==> config.mk <==
export PLATFORM = ihp-sg13g2
export DESIGN_NAME = ultrasonic_echo_responder
export DESIGN_NICKNAME = d
export VERILOG_FILES = /design/src/rtl/us_sensor_pkg.sv /design/src/rtl/us_pulse_qualifier.sv /design/src/rtl/ultrasonic_echo_responder.sv
export SDC_FILE = /design/constraint.sdc
export NUM_CORES = 1
export LEC_CHECK = 0
export BUFFER_PORTS_ARGS = -buffer_cell sg13g2_buf_2
export CAP_MARGIN = 40
export CORE_UTILIZATION = 62
export CTS_CLUSTER_SIZE = 5
export DETAILED_ROUTE_END_ITERATION = 10
export PLACE_DENSITY = 0.86
export RECOVER_POWER = 50
export SYNTH_ARGS = -nofsm -noshare
export SYNTH_HDL_FRONTEND = slang
export SYNTH_HIERARCHICAL = 1
export SYNTH_SLANG_ARGS = --single-unit
==> constraint.sdc <==
create_clock -name clk -period 2.3 [get_ports clk]
set_input_delay 0.23 -clock clk [delete_from_list [all_inputs] [get_ports clk]]
set_output_delay 0.23 -clock clk [all_outputs]
set_load 0.01 [all_outputs]
==> src/rtl/us_sensor_pkg.sv <==
// Shared definitions for the ultrasonic sensor path: state type and the
// distance/echo constants common with the measurement side.
package us_sensor_pkg;

  typedef enum logic [2:0] {
    ST_IDLE,
    ST_TRIG_HI,
    ST_BURST,
    ST_ECHO,
    ST_HOLDOFF
  } us_state_e;

  localparam int unsigned DEF_CYC_PER_CM  = 58;
  localparam int unsigned DEF_MAX_CM      = 400;
  localparam int unsigned DEF_TIMEOUT_CYC = 38000;

endpackage

==> src/rtl/us_pulse_qualifier.sv <==
// Trigger front end: rising-edge detect and saturating high-width count,
// reporting accept / too_short when the pulse ends while tracked.
module us_pulse_qualifier #(
  parameter int unsigned TRIG_MIN_CYC = 10
) (
  input  logic clk,
  input  logic reset_n,
  input  logic clear,
  input  logic track,
  input  logic trig_in,
  output logic rise,
  output logic accept,
  output logic too_short
);

  localparam int unsigned WW = $clog2(TRIG_MIN_CYC + 1);

  logic          trig_d;
  logic [WW-1:0] width;

  assign rise      = trig_in & ~trig_d;
  assign accept    = track & ~trig_in & (width >= WW'(TRIG_MIN_CYC));
  assign too_short = track & ~trig_in & (width <  WW'(TRIG_MIN_CYC));

  // trig_d keeps tracking through a clear so a trigger held across
  // re-enable is not mistaken for a fresh edge.
  always_ff @(posedge clk or negedge reset_n) begin
    if (!reset_n) begin
      trig_d <= 1'b0;
      width  <= '0;
    end else begin
      trig_d <= trig_in;
      if (clear || !trig_in)
        width <= '0;
      else if (rise)
        width <= WW'(1);
      else if (width != '0 && width < WW'(TRIG_MIN_CYC))
        width <= width + WW'(1);
    end
  end

endmodule

==> src/rtl/ultrasonic_echo_responder.sv <==
// HC-SR04-style transducer emulator: qualifies the trigger, waits the burst
// delay, then returns an echo whose width encodes the programmed distance.
module ultrasonic_echo_responder
  import us_sensor_pkg::*;
#(
  parameter int unsigned TRIG_MIN_CYC = 10,
  parameter int unsigned BURST_CYC    = 20,
  parameter int unsigned CYC_PER_CM   = DEF_CYC_PER_CM,
  parameter int unsigned DIST_W       = 9,
  parameter int unsigned MAX_CM       = DEF_MAX_CM,
  parameter int unsigned TIMEOUT_CYC  = DEF_TIMEOUT_CYC,
  parameter int unsigned HOLDOFF_CYC  = 100,
  parameter int unsigned CNT_W        = 16
) (
  input  logic              clk,
  input  logic              reset_n,
  input  logic              enable,
  input  logic              trig_in,
  input  logic [DIST_W-1:0] distance_cm,
  output logic              echo_out,
  output logic              busy,
  output logic              trig_err,
  output logic              meas_done
);

  if (TRIG_MIN_CYC < 1 || BURST_CYC < 1 || HOLDOFF_CYC < 1 || TIMEOUT_CYC < 1 ||
      longint'(MAX_CM) * longint'(CYC_PER_CM) >= (longint'(1) << CNT_W) ||
      longint'(TIMEOUT_CYC) >= (longint'(1) << CNT_W) ||
      longint'(BURST_CYC)   >= (longint'(1) << CNT_W) ||
      longint'(HOLDOFF_CYC) >= (longint'(1) << CNT_W)) begin : g_param_check
    $error("ultrasonic_echo_responder: parameters do not fit CNT_W");
  end

  us_state_e        state;
  logic [CNT_W-1:0] cnt;
  logic [CNT_W-1:0] echo_len;
  logic [CNT_W-1:0] echo_len_calc;
  logic             rise, accept, too_short;

  us_pulse_qualifier #(
    .TRIG_MIN_CYC(TRIG_MIN_CYC)
  ) u_qual (
    .clk      (clk),
    .reset_n  (reset_n),
    .clear    (~enable),
    .track    (state == ST_TRIG_HI),
    .trig_in  (trig_in),
    .rise     (rise),
    .accept   (accept),
    .too_short(too_short)
  );

  always_comb begin
    echo_len_calc = CNT_W'(TIMEOUT_CYC);
    if (distance_cm != '0 && 32'(distance_cm) <= MAX_CM)
      echo_len_calc = CNT_W'(distance_cm) * CNT_W'(CYC_PER_CM);
  end

  assign busy = (state != ST_IDLE);

  // One down-counter serves burst, echo and holdoff: each phase loads N-1
  // and advances when it reaches zero, giving exactly N cycles per phase.
  always_ff @(posedge clk or negedge reset_n) begin
    if (!reset_n) begin
      state     <= ST_IDLE;
      cnt       <= '0;
      echo_len  <= '0;
      echo_out  <= 1'b0;
      trig_err  <= 1'b0;
      meas_done <= 1'b0;
    end else begin
      trig_err  <= 1'b0;
      meas_done <= 1'b0;
      if (!enable) begin
        state    <= ST_IDLE;
        cnt      <= '0;
        echo_out <= 1'b0;
      end else begin
        case (state)
          ST_IDLE: begin
            if (rise) state <= ST_TRIG_HI;
          end
          ST_TRIG_HI: begin
            if (accept) begin
              echo_len <= echo_len_calc;
              cnt      <= CNT_W'(BURST_CYC - 1);
              state    <= ST_BURST;
            end else if (too_short) begin
              trig_err <= 1'b1;
              state    <= ST_IDLE;
            end
          end
          ST_BURST: begin
            if (cnt == '0) begin
              state    <= ST_ECHO;
              echo_out <= 1'b1;
              cnt      <= echo_len - CNT_W'(1);
            end else begin
              cnt <= cnt - CNT_W'(1);
            end
          end
          ST_ECHO: begin
            if (cnt == '0) begin
              state     <= ST_HOLDOFF;
              echo_out  <= 1'b0;
              meas_done <= 1'b1;
              cnt       <= CNT_W'(HOLDOFF_CYC - 1);
            end else begin
              cnt <= cnt - CNT_W'(1);
            end
          end
          ST_HOLDOFF: begin
            if (cnt == '0) state <= ST_IDLE;
            else           cnt   <= cnt - CNT_W'(1);
          end
          default: begin
            state    <= ST_IDLE;
            cnt      <= '0;
            echo_out <= 1'b0;
          end
        endcase
      end
    end
  end

endmodule

* Yosys cells after proc, flatten, opt, wreduce, memory -nomap -nowiden
Index checks and enable logic that the tools add are counted.
Widths: inputs -> output; s select.
** Operators by class
- $add $sub $neg :: 3
- Multipliers :: 1
- Magnitude comparators :: 3
- Equality and inequality tests :: 13
- Mux-type cells :: 29
- Bitwise logic cells :: 7
- Reduce and logical (&&, ||, !) cells :: 15
** Operator list (count)
- $mux 16 :: 6
- $pmux 16 s5 :: 1
- $sub 16x1->16 const B :: 2
- $mux 3 :: 7
- $ne 3x3->1 const B :: 6
- $logic_not 16->1 :: 1
- $pmux 3 s5 :: 1
- $mul 9x5->14 const B :: 1
- $mux 4 :: 3
- $mux 1 :: 10
- $le 9x9->1 const B :: 1
- $reduce_and 3->1 :: 3
- $reduce_bool 9->1 :: 1
- $eq 3x2->1 const B :: 2
- $reduce_bool 3->1 :: 2
- $reduce_and 5->1 :: 1
- $add 4x1->4 const B :: 1
- $and 1x1->1 :: 4
- $ge 4x4->1 const B :: 1
- $lt 4x4->1 const B :: 1
- $ne 2x2->1 const B :: 2
- $ne 4x4->1 const B :: 1
- $reduce_bool 4->1 :: 1
- $eq 3x1->1 const B :: 1
- 8 further kinds :: 11
** Storage, ports and cells
- Register bits after elaboration :: 43
- Input bits :: 13
- Output and inout bits :: 4

* Longest topological paths before layout
Gate-level depths: netlist of run 1.
- Depth after elaboration :: 7
- Depth in mapped cells :: 12
- Gate-level depth less buffers :: 10

* Hierarchy
Netlist of run 1, hierarchy kept.
** Modules (own cells, without submodules)
- ultrasonic_echo_responder :: times used 1, cells each 461, area an instance 5982.6 µm²
- us_pulse_qualifier :: times used 1, cells each 30, area an instance 486.3 µm²

* Worst setup path before layout of run 1
No wires, ideal clock.
- Path type :: register to register
- From :: register cnt[0]
- To :: register cnt[4]
- Data arrival time :: 1517 ps
- Slack :: 665 ps
- Stages on the path, launching flop included :: 13
- Buffers on the path :: 3
- Period minus slack after synthesis :: 1635 ps
- Cells stage by stage :: dfrbpq_1 buf_16 or4_1 buf_4 nor4_2 and2_2 nor2_2 or2_1 buf_2 a221oi_1 o21ai_1 a22oi_1 inv_1
** On the way
- Longest elaborated chain between the ends :: 4
- Elaborated cells between the ends (all ways) :: 9
** RTL lines
- start: declaration :: line ultrasonic_echo_responder.sv:35 : logic [CNT_W-1:0] cnt;
- start signal: assignment :: line ultrasonic_echo_responder.sv:86 : cnt <= CNT_W'(BURST_CYC - 1);
- start signal: assignment :: line ultrasonic_echo_responder.sv:97 : cnt <= echo_len - CNT_W'(1);
- start signal: assignment :: line ultrasonic_echo_responder.sv:99 : cnt <= cnt - CNT_W'(1);
- $sub 16x1->16 or $logic_not 16->1 (tied branches)
- $mux 16 (on tied branches) :: line ultrasonic_echo_responder.sv:113, ultrasonic_echo_responder.sv:94, ultrasonic_echo_responder.sv:103
- $pmux 16 s5 :: line ultrasonic_echo_responder.sv:79 : case (state)
- $mux 16 :: line ultrasonic_echo_responder.sv:74 : if (!enable) begin
Parallel ways exist; a longest one is shown, timed or not. The select of a mux whose other input is x is not followed.
A chain may end at the register's enable or synchronous reset.

* Worst setup path in the final report of run 1
Ends and elaborated chain as after synthesis.

==> results of run 1 <==
-- cell usage after synthesis (12+ instances only) --
| cell | n | area share [%] |
|---|---|---|
| buf_1 | 12 | 1.3 |
| o21ai_1 | 62 | 8.7 |
| nand3_1 | 14 | 2.0 |
| nor2b_1 | 13 | 1.8 |
| a21oi_1 | 30 | 4.2 |
| nor2_1 | 47 | 5.3 |
| xnor2_1 | 18 | 4.0 |
| a22oi_1 | 35 | 5.9 |
| and2_1 | 13 | 1.8 |
| a21o_1 | 12 | 2.4 |
| inv_1 | 32 | 2.7 |
| nand2b_1 | 19 | 2.7 |
| nor3_1 | 19 | 2.7 |
| dfrbpq_1 | 42 | 32 |
| nand2_1 | 31 | 3.5 |
-- stage by stage --
step           std cells  utilization, %
2_1_floorplan        491               -
3_3_place_gp         514           64.55
3_5_place_dp         514           64.55
4_1_cts              529           66.18
5_1_grt              529           66.04
6_report             529           66.04
-- cells by family after synthesis --
| group | after synthesis |
|---|---|
| AOI/OAI and AO/OA | 148 |
| muxes | 2 |
| buffers and inverters | 73 |
| DFF | 42 |
| xor gates and xnor gates | 26 |
| and+or+nand+nor | 200 |
-- sequential cells by signal, summed over array words and instances (netlist names) --
register       count
echo_len          15
u_qual/width       4
echo_out           1
u_qual/trig_d      1
state              3
cnt               16
trig_err           1
meas_done          1
-- path summary, 6_finish.rpt --
| kind | start | endpoint | slack, ns | cells past startpoint |
|---|---|---|---|---|
| max in group asynchronous | reset_n | cnt[15] | 1.46 | 3 |
| min in group asynchronous | reset_n | state[0] | 0.29 | 1 |
| hold / removal | trig_in | u_qual/trig_d | 0.13 | 1 |
| setup reg to reg | cnt[0] | cnt[4] | 0.38 | 10 |
| setup / recovery | cnt[0] | cnt[4] | 0.38 | 10 |
| hold reg to reg | cnt[15] | cnt[15] | 0.30 | 2 |
-- power by group through the flow --
stage / logic, uW / registers (uW) / clock network [uW]
2_1_floorplan: 185 / 993 / 0
3_3_place_gp: 222 / 995 / 0
3_5_place_dp: 228 / 996 / 0
4_1_cts: 229 / 983 / 320
5_1_grt: 256 / 983 / 349
6_report: 232 / 983 / 313
-- routing by layer --
| metal | global-route usage, % | vias to the layer above | share of wire, % |
|---|---|---|---|
| Metal1 | - | 1797 | - |
| Metal2 | 23.92 | 1642 | 54 |
| Metal3 | 11.32 | 180 | 39 |
| Metal4 | 0.02449 | 2 | 6.2 |
| Metal5 | 0 | - | 0.017 |
-- area by class of cell --
cell class,instances,area (um2)
multi-input cells,376,3723
flip-flops and latches,42,2058
inverters,36,203.2
clock buffers,9,130.6
repair buffers,60,457.2
clock inverters,6,32.66
fillers,523,3397
-- cell usage in the layout (no fill, tap or decap), drive strengths merged, types with 2 or more instances in the layout --
master	synthesis	final
a21o	12	12
a21oi	34	34
a221oi	5	5
a22oi	35	35
and2	14	14
and3	3	3
buf	37	69
dfrbpq	42	42
inv	36	42
mux2	2	2
nand2	34	34
nand2b	21	21
nand3	14	14
nand3b	6	6
nand4	4	4
nor2	48	48
nor2b	14	14
nor3	22	22
nor4	6	6
o21ai	62	62
or2	7	7
or3	3	3
or4	3	3
xnor2	18	18
xor2	8	8
==> results.tsv, run 1 <==
metric	value	unit
seq_power_share	64.3	%
drv_fanout	0	
status	completed	
portBuffers	16	
crit_arrival	2.04	ns
period_share	83.51	%
layout-drive-gt1-share	7.940	%
leakage	0.2421	uW
place_congestion	0.4965	
wl_metal3	4526	um
taps	0	
p_per_area	231.4	nW/um2
htreeDepth	3	
start_kind	flip-flop	
path_common_cell	a22oi_1	
synthXorXnorAreaFrac	5.834	%
setup_viol	0	
clkSinkCount	42	
fmaxAchievable	520.6	MHz
critPathMaxStageDelay	0.29	ns
cp_top_family	simple AND/OR/NAND/NOR gates	
end_kind	flip-flop	
syn_inst	491	
antenna_found_initial	0	
timing_worst_setup_path_type	reg -> reg	
slew_headroom	81.39	%
worst-path-buf-inv	2	
slowest_stage	or4_1	
timing.hold.ws	0.1343	ns
mappedNetlistArea	6470	um2
p_sw	307.6	uW
grt_use_total	8.403	%
rsz0062_at_grt	false	
numCtsBuffers	9	
drtIter0Drc	321	
num_io_pins	17	
cts_tree	built	
wl_metal4	712	um
cp_cell_sequence	or4_1 > nor4_2 > nand2_2 > nand2_1 > a22oi_1 > nor2b_1 > buf_1 > o21ai_1 > a22oi_1 > inv_1	
cts_resized	0	
diodes	0	
viasPerCell	6.845	
finalPower	1529	uW
die_w	137.2	um
syn-num-nets	504	
clkPwrFrac	20.5	%
cp_max_fo	8	
synth_comb_area_leader	simple AND/OR/NAND/NOR gates	
clkLatencyLatePin	0.23	ns
postCtsSetupBuffers	0	
grt_pass1_wl	19110	um
synth-main-ff-cell	dfrbpq_1	
cap_violations	0	
yosysSeqAreaShare	31.81	%
final_nets	538	
hold_class	in -> reg	
min_period	1.921	ns
setup_ws	0.3793	ns
hpwl	8906	um
wl_metal2	6229	um
drv_slew	0	
yosys.area_share.simple	28.08	%
dp_worst_setup_slack	0.3439	ns
vdd_drop_max	2.152	mV
clkTransAtPathRegs	0.04	ns
synth-seq-cells	42	
postLayoutCellArea	6604	um2
synth_compound_area_share	23.15	%
cts_root_buf	buf_4	
wl	11470	um
grt_max_degree	9	
worstPathRequired	2.42	ns
rows	26	
firstDrtPassIters	5	
ant_nets	0	
synth_warnings	4	
grt_pass1_vias	3266	
overflow	0	
internal_power	1221	uW
hold_viol_final	0	
synth_area_per_cell	13.18	um2
start_util	64.70	%
core_area	10000	um2
muxShareOfSynthArea	0.5610	%
worstMarginPinSlew	0.4666	ns
place_area	6456	um2
setup_tns	0	ns
clockBufferDepth	2	
via_count	3621	
wl_per_cell	21.68	um
ys_types	40	
drc	0	
finClkSkew	0.004391	ns
area_growth	2.075	%
pwr-share-comb	15.2	%
cts_hold_buf	0	
switching_share	20.13	%
dieArea	18810	um2
die_y	137.2	um
(Power assumes the default switching activity.)
==> inputs of run 2 (changes only) <==
Clock period 2.3 ns to 1.8 ns, I/O delays scaled along.
==> run 2 against run 1 <==
Compared with the run above: power rose by 29%; core utilization is 2.1 points higher; clock power is 29% higher; global-route usage barely moved; sequential power rose by 28%; via count fell by 0.28%; flip-flop and latch count is the same; final cell count grew 4.0%; register-to-register slack worse by 0.25 ns; largest power group unchanged.
==> results.tsv, run 2 (synthesized netlist as in run 1, its figures left out) <==
metric	value	unit
worstPathRequired	1.92	ns
crit_start	cnt[0]	
routed.top_layer	Metal5	
cp_cell_sequence	or4_1 > nor4_2 > nand2_2 > buf_1 > nor2_1 > a22oi_1 > nor2_1 > a21oi_1 > o21ai_1 > a21o_1	
hpwl	9139	um
period_share	92.92	%
path_common_cell	nor2_1	
post-route-util	68.16	%
final_cell_mix	62 x o21ai_1, 60 x buf_1, 47 x nor2_1, 42 x dfrbpq_1, 38 x inv_1	
setup_viol	0	
finClkSkew	0.007631	ns
numCtsBuffers	9	
critPathMaxStageDelay	0.29	ns
viasPerCell	6.565	
dieArea	18810	um2
crit_arrival	1.79	ns
fillers	500	
timing_worst_setup_path_type	reg -> reg	
hold_viol_final	0	
overflow	0	
clkTransAtPathRegs	0.05	ns
grt_pass1_wl	19180	um
firstDrtPassIters	5	
place_congestion	0.5092	
ant_nets	0	
layout-drive-gt1-share	10.00	%
slowest_stage	or4_1	
reg.largest.list	cnt (16), echo_len (15), u_qual/width (4)	
worst_r2r_startpoint	cnt[0]	
min_from	trig_in	
wl_metal4	831	um
num_io_pins	17	
p_per_area	289.2	nW/um2
leakage	0.2342	uW
drv_slew	0	
drtIter0Drc	316	
wl_per_cell	20.99	um
antenna_found_initial	0	
die_w	137.2	um
worstMarginPinSlew	0.2771	ns
cap_violations	0	
taps	0	
cts_tree	built	
setup_tns	0	ns
top_register	cnt	
clkSinkCount	42	
die_y	137.2	um
min_period	1.672	ns
area_growth	5.356	%
final_common_cell	o21ai_1	
cts_root_buf	buf_4	
rsz0062_at_grt	false	
clockBufferDepth	2	
vdd_drop_max	3.493	mV
grt_pass1_vias	3356	
final_nets	559	
via_count	3611	
start_kind	flip-flop	
drc	0	
clkLatencyLatePin	0.23	ns
largest_register_ffs	16	
grt_max_degree	9	
cp_max_fo	8	
start_util	64.70	%
cts_hold_buf	0	
wl_metal2	6284	um
ff2ff_setup_slack	0.13	ns
portBuffers	16	
rows	26	
wl_metal3	4414	um
diodes	0	
status	completed	
wl	11540	um
hold_class	in -> reg	
core_area	10000	um2
end_kind	flip-flop	
slew_headroom	88.95	%
drv_fanout	0	
grt_use_total	8.413	%
fmaxAchievable	597.9	MHz
htreeDepth	3	
[run 2: area by class of cell]
| cell class | instances | area (um2) | area share, % |
|---|---|---|---|
| clock buffers | 9 | 130.6 | 1.916 |
| clock inverters | 6 | 32.66 | 0.4791 |
| inverters | 36 | 203.2 | 2.981 |
| multi-input cells | 376 | 3752 | 55.04 |
| flip-flops and latches | 42 | 2058 | 30.18 |
| repair buffers | 81 | 640.5 | 9.396 |
[run 2: worst max-delay path: cells and delay by family, from the launching register on]
kind / cells / cell delay, ns
simple gates: 5 / 0.82
compound gates: 4 / 0.35
flops: 1 / 0.25
buf+inv: 1 / 0.14
[run 2: timing repair]
item / CTS / global route
gates resized for setup: 0 / 6
endpoints found under the setup margin: 0 / 24
setup buffers: 0 / 2
[run 2: per-layer routing]
layer | up-vias | GRT usage (%)
Metal1 | 1840 | -
Metal2 | 1604 | 23.97
Metal3 | 159 | 11.08
Metal4 | 8 | 0.3428
Metal5 | - | 0
[run 2: final timing paths]
check	to	depth (start not counted)
setup / recovery	cnt[2]	10
hold / removal	u_qual/trig_d	1
setup reg to reg	cnt[2]	10
hold reg to reg	cnt[15]	2
max in group asynchronous	echo_len[15]	4
min in group asynchronous	echo_len[3]	1
[run 2: stage by stage]
| stage | std cells | hold slack, ns | total power [uW] | setup slack [ns] | instance area (um2) |
|---|---|---|---|---|---|
| after floorplan | 491 | 0.2122 | 1505 | 0.1651 | 6470 |
| after global placement | 533 | 0.2816 | 1571 | 0.07091 | 6628 |
| after global routing | 550 | 0.05848 | 2050 | 0.003836 | 6817 |
| final | 550 | 0.08280 | 1972 | 0.1275 | 6817 |
| after detailed placement | 533 | 0.2912 | 1578 | 0.01530 | 6628 |
| after CTS | 548 | 0.05048 | 1976 | 0.07682 | 6791 |
[run 2: power by group]
part | internal (uW) | switching [uW] | total [uW]
sequential | 1250 | 6.21 | 1260
clock | 194 | 211 | 404
combinational | 126 | 185 | 311
total | 1570 | 402 | 1970
